[src/rtl/mem_bus_arbiter.sv]
`default_nettype none
// ============================================================================
// Module   : mem_bus_arbiter
// Purpose  : Two-master req/gnt/rvalid arbiter in front of a single-port sync RAM.
// Revision : 1.0
// ============================================================================
module mem_bus_arbiter #(
    parameter int AW           = 16,
    parameter int DW           = 16,
    parameter int MODE         = 0,
    parameter int STARVE_LIMIT = 4
) (
    input  logic          clk,
    input  logic          rst,
    input  logic          m0_req,
    input  logic          m0_we,
    input  logic [AW-1:0] m0_addr,
    input  logic [DW-1:0] m0_wdata,
    output logic          m0_gnt,
    output logic          m0_rvalid,
    output logic [DW-1:0] m0_rdata,
    input  logic          m1_req,
    input  logic          m1_we,
    input  logic [AW-1:0] m1_addr,
    input  logic [DW-1:0] m1_wdata,
    output logic          m1_gnt,
    output logic          m1_rvalid,
    output logic [DW-1:0] m1_rdata,
    output logic [AW-1:0] mem_addr,
    output logic [DW-1:0] mem_wdata,
    output logic          mem_we,
    input  logic [DW-1:0] mem_rdata
);

    typedef enum logic [1:0] {
        IDLE  = 2'd0,
        ISSUE = 2'd1,
        RESP  = 2'd2
    } state_t;

    localparam logic [3:0] c_starve_limit = 4'(STARVE_LIMIT);

    state_t        state_q, state_d;
    logic          win_q, win_d;
    logic          we_q, we_d;
    logic          last_grant_q, last_grant_d;
    logic [3:0]    starve_cnt_q, starve_cnt_d;
    logic [AW-1:0] mem_addr_q, mem_addr_d;
    logic [DW-1:0] mem_wdata_q, mem_wdata_d;
    logic          m0_rvalid_q, m0_rvalid_d;
    logic          m1_rvalid_q, m1_rvalid_d;
    logic [DW-1:0] m0_rdata_q, m0_rdata_d;
    logic [DW-1:0] m1_rdata_q, m1_rdata_d;
    logic          w_pick_m1;

    // Winner selection; only consulted in IDLE when at least one master requests.
    always_comb begin
        w_pick_m1 = m1_req;
        if (m0_req && m1_req) begin
            if (MODE == 0) begin
                w_pick_m1 = ~last_grant_q;
            end else begin
                w_pick_m1 = (starve_cnt_q == c_starve_limit);
            end
        end
    end

    always_comb begin
        state_d      = state_q;
        win_d        = win_q;
        we_d         = we_q;
        last_grant_d = last_grant_q;
        starve_cnt_d = starve_cnt_q;
        mem_addr_d   = mem_addr_q;
        mem_wdata_d  = mem_wdata_q;
        m0_rdata_d   = m0_rdata_q;
        m1_rdata_d   = m1_rdata_q;
        m0_rvalid_d  = 1'b0;
        m1_rvalid_d  = 1'b0;
        m0_gnt       = 1'b0;
        m1_gnt       = 1'b0;
        mem_we       = 1'b0;

        case (state_q)
            IDLE: begin
                if (m0_req || m1_req) begin
                    win_d        = w_pick_m1;
                    we_d         = w_pick_m1 ? m1_we    : m0_we;
                    mem_addr_d   = w_pick_m1 ? m1_addr  : m0_addr;
                    mem_wdata_d  = w_pick_m1 ? m1_wdata : m0_wdata;
                    last_grant_d = w_pick_m1;
                    if (MODE == 1) begin
                        if (w_pick_m1) begin
                            starve_cnt_d = 4'd0;
                        end else if (m1_req && (starve_cnt_q != c_starve_limit)) begin
                            starve_cnt_d = starve_cnt_q + 4'd1;
                        end
                    end
                    state_d = ISSUE;
                end
            end
            ISSUE: begin
                m0_gnt  = ~win_q;
                m1_gnt  = win_q;
                mem_we  = we_q;
                state_d = we_q ? IDLE : RESP;
            end
            RESP: begin
                // RAM data is valid now, one cycle after the address was presented.
                if (win_q) begin
                    m1_rdata_d  = mem_rdata;
                    m1_rvalid_d = 1'b1;
                end else begin
                    m0_rdata_d  = mem_rdata;
                    m0_rvalid_d = 1'b1;
                end
                state_d = IDLE;
            end
            default: state_d = IDLE;
        endcase
    end

    always_ff @(posedge clk) begin
        if (rst) begin
            state_q      <= IDLE;
            win_q        <= 1'b0;
            we_q         <= 1'b0;
            last_grant_q <= 1'b1;
            starve_cnt_q <= 4'd0;
            mem_addr_q   <= '0;
            mem_wdata_q  <= '0;
            m0_rvalid_q  <= 1'b0;
            m1_rvalid_q  <= 1'b0;
            m0_rdata_q   <= '0;
            m1_rdata_q   <= '0;
        end else begin
            state_q      <= state_d;
            win_q        <= win_d;
            we_q         <= we_d;
            last_grant_q <= last_grant_d;
            starve_cnt_q <= starve_cnt_d;
            mem_addr_q   <= mem_addr_d;
            mem_wdata_q  <= mem_wdata_d;
            m0_rvalid_q  <= m0_rvalid_d;
            m1_rvalid_q  <= m1_rvalid_d;
            m0_rdata_q   <= m0_rdata_d;
            m1_rdata_q   <= m1_rdata_d;
        end
    end

    assign mem_addr  = mem_addr_q;
    assign mem_wdata = mem_wdata_q;
    assign m0_rvalid = m0_rvalid_q;
    assign m1_rvalid = m1_rvalid_q;
    assign m0_rdata  = m0_rdata_q;
    assign m1_rdata  = m1_rdata_q;

endmodule
`default_nettype wire

[config.mk]
export PLATFORM = asap7
export DESIGN_NAME = mem_bus_arbiter
export DESIGN_NICKNAME = d
export VERILOG_FILES = /design/src/rtl/mem_bus_arbiter.sv
export SDC_FILE = /design/constraint.sdc
export NUM_CORES = 1
export LEC_CHECK = 0
export BUFFER_PORTS_ARGS = -buffer_cell BUFx2_ASAP7_75t_R
export CAP_MARGIN = 30
export CORE_UTILIZATION = 45
export CORNER = BC
export DETAILED_ROUTE_END_ITERATION = 16
export PLACE_DENSITY = 0.82
export SLEW_MARGIN = 20
export SYNTH_ARGS = -nofsm -noshare
export SYNTH_HDL_FRONTEND = slang
export SYNTH_SLANG_ARGS = --single-unit
[constraint.sdc]
# times in ps, capacitances in fF
create_clock -name clk -period 170 [get_ports clk]
set_clock_uncertainty 10 [all_clocks]
set_input_delay 17 -clock clk [delete_from_list [all_inputs] [get_ports clk]]
set_output_delay 17 -clock clk [all_outputs]
set_load 1 [all_outputs]
==> results.cfg, run 1 <==
[status]
outcome = finished, violations left
violations = negative setup slack

[power]
power_leakage_nw = 45.9
power_mw = 1.65
power_density_nw_per_um2 = 22900
peakVddDrop_mv = 7.96

[setup_path]
cp_top_family = buffers and inverters
max_stage_delay_ps = 45
crit_path_start_kind = register
crit_top_cell = BUFx6f
critPathArrivalTime_ps = 211
required_ps = 204
worstPathMaxFanout = 11
reg2reg_slack_ps = -7
path_cells = BUFx3, AND2x4, OAI21x1, BUFx6f, BUFx6f, AO21x1, OA211x2
cp.buffers_inverters = 3
r2r-end = mem_addr[0]
rr_worst_depth = 7
path_class = register to register
endpoint_kind = register
r2r-start = state_q[0]
cp_slowest_cell = DFFHQNx1

[place]
hpwl_um = 805
postPlaceCellArea_um2 = 59.9
routabilityCongestion = 0.547
pre_cts_slack_ps = -1.84
port_buffers = 154

[floorplanning]
rows = 37
die-area_um2 = 149
die_width_um = 12.2
initial_utilization_pct = 46.3
ios = 155
die-height_um = 12.2
coreArea_um2 = 101

[hold_path]
min_from = m1_wdata[13]
hold_path.class = input port to register
hold_path_depth = 4
hold_path_end = mem_wdata[13]

[synthesis]
yosysSeqAreaShare_pct = 44.0
synth_cells = 384
ys_warn_count = 1
ys_ff_latch = 71
synth.top_cells.by_count = DFFHQNx1, INVx1, NAND2x1, OA211x2, AND2x2
synth_nets = 470
ys.flop_type = DFFHQNx1
syn_area_um2 = 47.0
syn_area_per_cell_um2 = 0.122
yosys.cell_count.top_type = DFFHQNx1
synth_top_area_share_pct = 44.0
synth.area.top_cells = DFFHQNx1, OA211x2, NAND2x1
synth_top_area_cell = DFFHQNx1
async_flop_share_pct = 0
synth.distinct_cells = 19

[timing]
hold_violations = 0
final_max_slew_viol_count = 0
fmax_ghz = 5.65
finalSetupViolCount = 47
period_needed_ps = 177
rsz0062_at_grt = yes
relSlewSlack_pct = 78.7
fin_crit_sh_pct = 104
tightest_slew_ps = 68.1
fin_ws_ps = -6.98

[global_route]
overflow = 0
grt_util_all_layers_pct = 9.83
grt_first_pass_wirelength_mm = 1.92
grt_max_degree = 56
grt_pass1_vias = 4315

[cells_and_area]
nNetsFinal = 753
fin_area_um2 = 71.9
area.sequential_um2 = 20.7
diodes = 0
syn_to_final_growth_pct = 53.0
multi_input_area_um2 = 20.8
drive_gt1_share_pct = 62.3
fill_cells = 432

[routing]
routed_wirelength_mm = 1.28
drt-initial-drc-count = 131
wl_per_cell_um = 1.72
drc = 0
firstDrtPassIters = 4
vias = 4459
viasPerCell = 5.99
ant_nets = 0

[clocking]
cts.clk_slew.worst_paths_ps = 26
clk_latency_ps = 45
cts_inserted_buffers = 9
clock_path_buffers = 2
tritoncts = done
htreeDepth = 3
clkSinkCount = 71
cts_root_buf = BUFx2

[job]
maxCapViolations = 0
per-layer routing:
| metal | up-vias | track usage [%] | wire (um) |
|---|---|---|---|
| M1 | 1800 | - | - |
| M3 | 335 | 19.6 | 620 |
| M2 | 2238 | 19.6 | 430 |
| M7 | - | 0 | 0 |
| M5 | 0 | 4.37 | 80 |
| M6 | 0 | 0 | 0 |
| M4 | 86 | 4.65 | 151 |
per-stage QoR:
stage	TNS (ps)	cells	util [%]	hold WS, ps
finish	-177	745	70.9	3.74
CTS	-45.5	721	68.4	0.201
floorplan	0	384	-	3.40
global route	-348	745	70.9	0.0105
global placement	0	599	59.0	24.1
detailed placement	-2.95	599	59.0	24.3
sequential cells by signal (all words and copies together) (netlist names):
register	cells
m0_rdata	16
m1_rvalid	1
m0_rvalid	1
m1_rdata	16
we_q	1
state_q	2
mem_wdata	16
mem_addr	16
last_grant_q	1
win_q	1
report_power, final:
part           total (mW)  switching (mW)  internal [mW]
logic               0.473           0.187          0.286
clock network       0.438           0.218          0.220
registers           0.737          0.0384          0.698
worst min-delay path: cells and delay by family:
| kind | cells | cell delay [ps] |
|---|---|---|
| compound gates | 2 | 34 |
| buf+inv | 2 | 22 |
how the worst max path moves through the flow:
| stage | start | end | cells past startpoint |
|---|---|---|---|
| after floorplan | state_q[0] | m0_rdata[10] | 6 |
| after global placement | state_q[1] | mem_addr[13] | 5 |
| after detailed placement | state_q[1] | mem_addr[11] | 5 |
| after CTS | state_q[0] | mem_addr[11] | 6 |
| after global routing | state_q[0] | mem_addr[0] | 7 |
| final | state_q[0] | mem_addr[0] | 7 |
final cells by class:
cell class / count / area share, %
clock inverters: 1 / 0.101
clock buffers: 14 / 2.21
multi-input cells: 214 / 28.9
repair buffers: 300 / 32.6
flip-flops and latches: 71 / 28.8
well taps: 74 / 3.00
inverters: 71 / 4.34
cell families after synthesis:
family	after synthesis	synth area share [%]
AO/OA/AOI/OAI	103	23.5
AND/OR/NAND/NOR	111	20.8
flip-flops	71	44.0
buffers and inverters	99	11.7
cells in the final DEF (no fill, tap or decap), types with 2 or more instances in the layout:
| master | instances |
|---|---|
| OA211x2 | 65 |
| DFFHQNx1 | 70 |
| BUFx4f | 3 |
| INVx1 | 70 |
| AO21x1 | 33 |
| OR3x1 | 3 |
| BUFx12f | 2 |
| AND3x1 | 4 |
| AND2x2 | 34 |
| NAND2x1 | 65 |
| BUFx2 | 279 |
| BUFx12 | 3 |
| OAI21x1 | 2 |
| NOR2x1 | 3 |
| BUFx3 | 15 |
| BUFx6f | 11 |
timing repair:
action | 4_1_cts | 5_1_grt
gates resized for setup | 0 | 19
endpoints found under the setup margin | 3 | 57
pin swaps | 6 | 1
hold buffers | 104 | 15
setup buffers | 3 | 4
hold endpoints to repair | 69 | 9
gates cloned | 0 | 5
Note: power is estimated with default switching activity, not from simulation.
==> run 2: changes to the inputs <==
--- a/config.mk
+++ b/config.mk
@@ -11,6 +11,7 @@
 export CORNER = BC
 export DETAILED_ROUTE_END_ITERATION = 16
 export PLACE_DENSITY = 0.82
+export SETUP_SLACK_MARGIN = 40.0
 export SLEW_MARGIN = 20
 export SYNTH_ARGS = -nofsm -noshare
 export SYNTH_HDL_FRONTEND = slang
==> results.cfg, run 2 (synthesized netlist as in run 1, its figures left out) <==
[setup_path]
crit_path_start_kind = register
max_stage_delay_ps = 48
reg2reg_slack_ps = -7
crit_top_cell = BUFx3
path_class = register to output pin
r2r-end = m0_rdata[13]
endpoint_kind = output pin
required_ps = 143
rr_worst_depth = 6
path_cells = INVx2, BUFx3, AND3x1, BUFx3
worstPathMaxFanout = 3
cp_slowest_cell = DFFHQNx1
critPathArrivalTime_ps = 154
cp.buffers_inverters = 3
cp_top_family = flip-flops
r2r-start = state_q[0]

[place]
hpwl_um = 791
port_buffers = 154
pre_cts_slack_ps = -3.24
dp_cells = 599
routabilityCongestion = 0.532

[cells_and_area]
diodes = 0
nNetsFinal = 831
fill_cells = 374
final_cells = 824
final_cell_mix = BUFx2, BUFx3, INVx1, DFFHQNx1, OA211x2
area.sequential_um2 = 20.7
drive_gt1_share_pct = 67.9
syn_to_final_growth_pct = 73.3
final_common_cell = BUFx2
multi_input_area_um2 = 21.4

[timing]
finalSetupViolCount = 33
period_needed_ps = 181
hold_violations = 0
tightest_slew_ps = 61.9
relSlewSlack_pct = 80.7
fmax_ghz = 5.53
fin_crit_sh_pct = 106
fin_ws_ps = -10.7
rsz0062_at_grt = yes
final_max_slew_viol_count = 0

[routing]
drt-initial-drc-count = 122
viasPerCell = 6.12
ant_nets = 0
routed_wirelength_mm = 1.56
drc = 0
wl_per_cell_um = 1.89
vias = 5040
firstDrtPassIters = 4

[clocking]
cts_root_buf = BUFx2
clock_path_buffers = 2
cts.clk_slew.worst_paths_ps = 28
htreeDepth = 3
cts_inserted_buffers = 9
clk_latency_ps = 47
tritoncts = done
clkSinkCount = 71

[status]
violations = negative setup slack
outcome = finished, violations left

[power]
power_mw = 1.84
power_leakage_nw = 59.7
peakVddDrop_mv = 9.95
power_density_nw_per_um2 = 22600

[hold_path]
min_from = m1_wdata[10]
hold_path_depth = 4
hold_path_end = mem_wdata[10]
hold_path.class = input port to register

[floorplanning]
coreArea_um2 = 101
rows = 37
die_width_um = 12.2
ios = 155
initial_utilization_pct = 46.3
die-height_um = 12.2
die-area_um2 = 149

[global_route]
grt_first_pass_wirelength_mm = 2.38
grt_pass1_vias = 5069
overflow = 0
grt_util_all_layers_pct = 12.4
grt_max_degree = 38

[job]
maxCapViolations = 0
## run 2: metrics by stage
| stage | hold WS (ps) | cell area (um^2) | utilization [%] | setup TNS [ps] |
|---|---|---|---|---|
| 3_5_place_dp | 24.7 | 59.8 | 58.9 | -23.2 |
| 5_1_grt | -0.680 | 81.4 | 80.3 | -252 |
| 4_1_cts | 1.16 | 78.6 | 77.5 | -39.0 |
| 2_1_floorplan | 3.35 | 47.6 | - | 0 |
| 6_report | 2.13 | 81.4 | 80.3 | -122 |
| 3_3_place_gp | 24.7 | 59.8 | 58.9 | 0 |
## run 2: area by class of cell
| cell class | instances | share of cell area (%) |
|---|---|---|
| clock buffer | 13 | 2.06 |
| clock inverter | 3 | 0.269 |
| inverter | 71 | 3.83 |
| multi-input combinational | 214 | 26.3 |
| sequential | 71 | 25.4 |
| tap | 74 | 2.65 |
| timing repair buffer | 378 | 39.4 |
## run 2: worst max path at each step
stage | to | startpoint | cells past startpoint | slack (ps)
4_1_cts | m0_gnt | state_q[0] | 4 | -9
3_3_place_gp | mem_addr[13] | state_q[1] | 5 | 0.2
6_report | m0_gnt | state_q[0] | 4 | -11
5_1_grt | m0_gnt | state_q[0] | 4 | -16
2_1_floorplan | we_q | state_q[1] | 6 | 3
3_5_place_dp | mem_addr[12] | state_q[1] | 5 | -3
## run 2: per-layer routing
layer  wire [um]  share of wire, %  vias to the layer above  track usage, %
M1             -                 -                     1957               -
M2           485                31                     2597            23.6
M3           810                52                      398            26.9
M4           181                12                       88            4.89
M5            80               5.1                        0            5.20
M6             0                 0                        0               0
M7             0                 0                        -               0
## run 2: report_power, final
| part | switching (mW) | total (mW) | internal, mW |
|---|---|---|---|
| registers | 0.0330 | 0.732 | 0.699 |
| clock network | 0.240 | 0.492 | 0.252 |
| logic | 0.228 | 0.618 | 0.389 |
## run 2: what timing repair did
action | 4_1_cts | 5_1_grt
endpoints found under the setup margin | 138 | 139
endpoints found under the hold margin | 69 | 11
hold buffers | 104 | 8
pin swaps | 22 | 16
resized for setup | 116 | 12
gates cloned | 14 | 0
setup buffers | 65 | 18
## run 2: worst min-delay path: stages
cell,delay (ps)
BUFx2,10
BUFx2,12
AO21x1,13
OA211x2,21
==> run 3: changes to the inputs <==
--- a/config.mk
+++ b/config.mk
@@ -10,8 +10,10 @@
 export CORE_UTILIZATION = 45
 export CORNER = BC
 export DETAILED_ROUTE_END_ITERATION = 16
+export MAX_ROUTING_LAYER = M5
 export PLACE_DENSITY = 0.82
 export SETUP_SLACK_MARGIN = 40.0
+export SKIP_LAST_GASP = 1
 export SLEW_MARGIN = 20
 export SYNTH_ARGS = -nofsm -noshare
 export SYNTH_HDL_FRONTEND = slang
==> results.cfg, run 3 (synthesized netlist as in run 1, its figures left out) <==
[status]
violations = negative setup slack
outcome = finished, violations left

[routing]
wl_per_cell_um = 1.95
drc = 0
firstDrtPassIters = 4
viasPerCell = 6.03
vias = 4966
ant_nets = 0
routed_wirelength_mm = 1.60
drt-initial-drc-count = 100

[timing]
final_max_slew_viol_count = 0
fmax_ghz = 5.58
fin_ws_ps = -9.09
hold_violations = 0
period_needed_ps = 179
finalSetupViolCount = 32
relSlewSlack_pct = 81.9
tns_ps = -105
rsz0062_at_grt = yes
tightest_slew_ps = 57.8
fin_crit_sh_pct = 105

[global_route]
grt_util_all_layers_pct = 16.1
overflow = 0
grt_max_degree = 38
grt_first_pass_wirelength_mm = 2.34
grt_pass1_vias = 4946

[power]
p_comb_share_pct = 34.6
p_int_mw = 1.28
switching_share_pct = 27.3
pwr-share-seq_pct = 41.4
power_leakage_nw = 59.7
clockPowerShare_pct = 24.0
peakVddDrop_mv = 9.72
power_density_nw_per_um2 = 21800
p_switching_uw = 484

[cells_and_area]
fill_cells = 352
final_cells = 823
final_cell_mix = BUFx2, BUFx3, INVx1, DFFHQNx1, OA211x2
final_common_cell = BUFx2
drive_gt1_share_pct = 68.1
multi_input_area_um2 = 21.5
area.sequential_um2 = 20.7
diodes = 0
final_core_util_pct = 80.1
syn_to_final_growth_pct = 72.8
nNetsFinal = 830

[setup_path]
required_ps = 197
path_class = register to register
endpoint_kind = register
critPathArrivalTime_ps = 206
worstPathMaxFanout = 6
crit_path_start_kind = register

[floorplanning]
ios = 155
die_width_um = 12.2
initial_utilization_pct = 46.3
die-area_um2 = 149
coreArea_um2 = 101
die-height_um = 12.2
rows = 37

[clocking]
clk_latency_ps = 46
cts_inserted_buffers = 9
cts_root_buf = BUFx2
clkSinkCount = 71
htreeDepth = 3
cts.clk_slew.worst_paths_ps = 26
clock_path_buffers = 2
tritoncts = done

[place]
dp_cells = 599
port_buffers = 154
routabilityCongestion = 0.573
hpwl_um = 775

[hold_path]
hold_path.class = input port to register

[job]
maxCapViolations = 0
run 3: cell count changes in the layout (fill, tap and decap cells not counted):
cell,change
BUFx12f,+1
BUFx2,+1
NAND2x1,-2
BUFx4f,+3
NAND2x2,+2
BUFx24,-1
INVx3,-2
BUFx6f,-3
run 3: power groups by stage:
stage,Sequential (mW),Clock [mW],Combinational [mW]
floorplan,0.757,0,0.263
global placement,0.761,0,0.365
detailed placement,0.761,0,0.370
CTS,0.730,0.425,0.561
global route,0.734,0.446,0.632
finish,0.731,0.425,0.612
run 3: path summary, 6_finish.rpt:
path | from | to | slack [ps] | cells past startpoint
min | m1_addr[4] | mem_addr[4] | 4 | 4
min reg2reg | we_q | state_q[1] | 34 | 1
max | state_q[0] | m0_rdata[13] | -9 | 6
max reg2reg | state_q[0] | m0_rdata[13] | -9 | 6
run 3: area by class of cell:
| cell class | instances | area share (%) |
|---|---|---|
| Clock buffer | 15 | 1.90 |
| Sequential cell | 71 | 25.5 |
| Clock inverter | 1 | 0.0898 |
| Timing Repair Buffer | 377 | 39.5 |
| Inverter | 71 | 3.84 |
| Tap cell | 74 | 2.66 |
| Multi-Input combinational cell | 214 | 26.5 |
run 3: what timing repair did:
action	in CTS	in global routing
setup endpoints to repair	138	139
endpoints found under the hold margin	69	8
setup buffers	64	20
gates cloned	13	0
hold buffers	104	7
resized for setup	108	16
pin swaps	22	10
run 3: per-layer routing:
layer | wire (um) | GRT usage, % | share of wire (%)
M2 | 490 | 23.0 | 31
M3 | 837 | 27.4 | 52
M4 | 178 | 4.20 | 11
M5 | 96 | 5.25 | 6.0
M6 | 0 | - | 0
M7 | 0 | - | 0
run 3: through the flow:
stage / setup slack [ps] / area (um^2) / total power, mW / hold slack [ps]
3_3_place_gp: 0.180 / 59.8 / 1.13 / 24.7
5_1_grt: -15.4 / 81.2 / 1.81 / 0.441
6_report: -9.09 / 81.2 / 1.77 / 4.24
2_1_floorplan: 3.20 / 47.6 / 1.02 / 3.35
3_5_place_dp: -2.73 / 59.8 / 1.13 / 24.5
4_1_cts: -8.46 / 78.0 / 1.72 / 1.47
run 3: worst max-delay path, cell delays in order, from the launching register on:
cell,delay (ps)
DFFHQNx1,49
INVx2,8
BUFx3,15
OR3x2,32
BUFx6f,20
NAND2x1,11
OA211x2,21
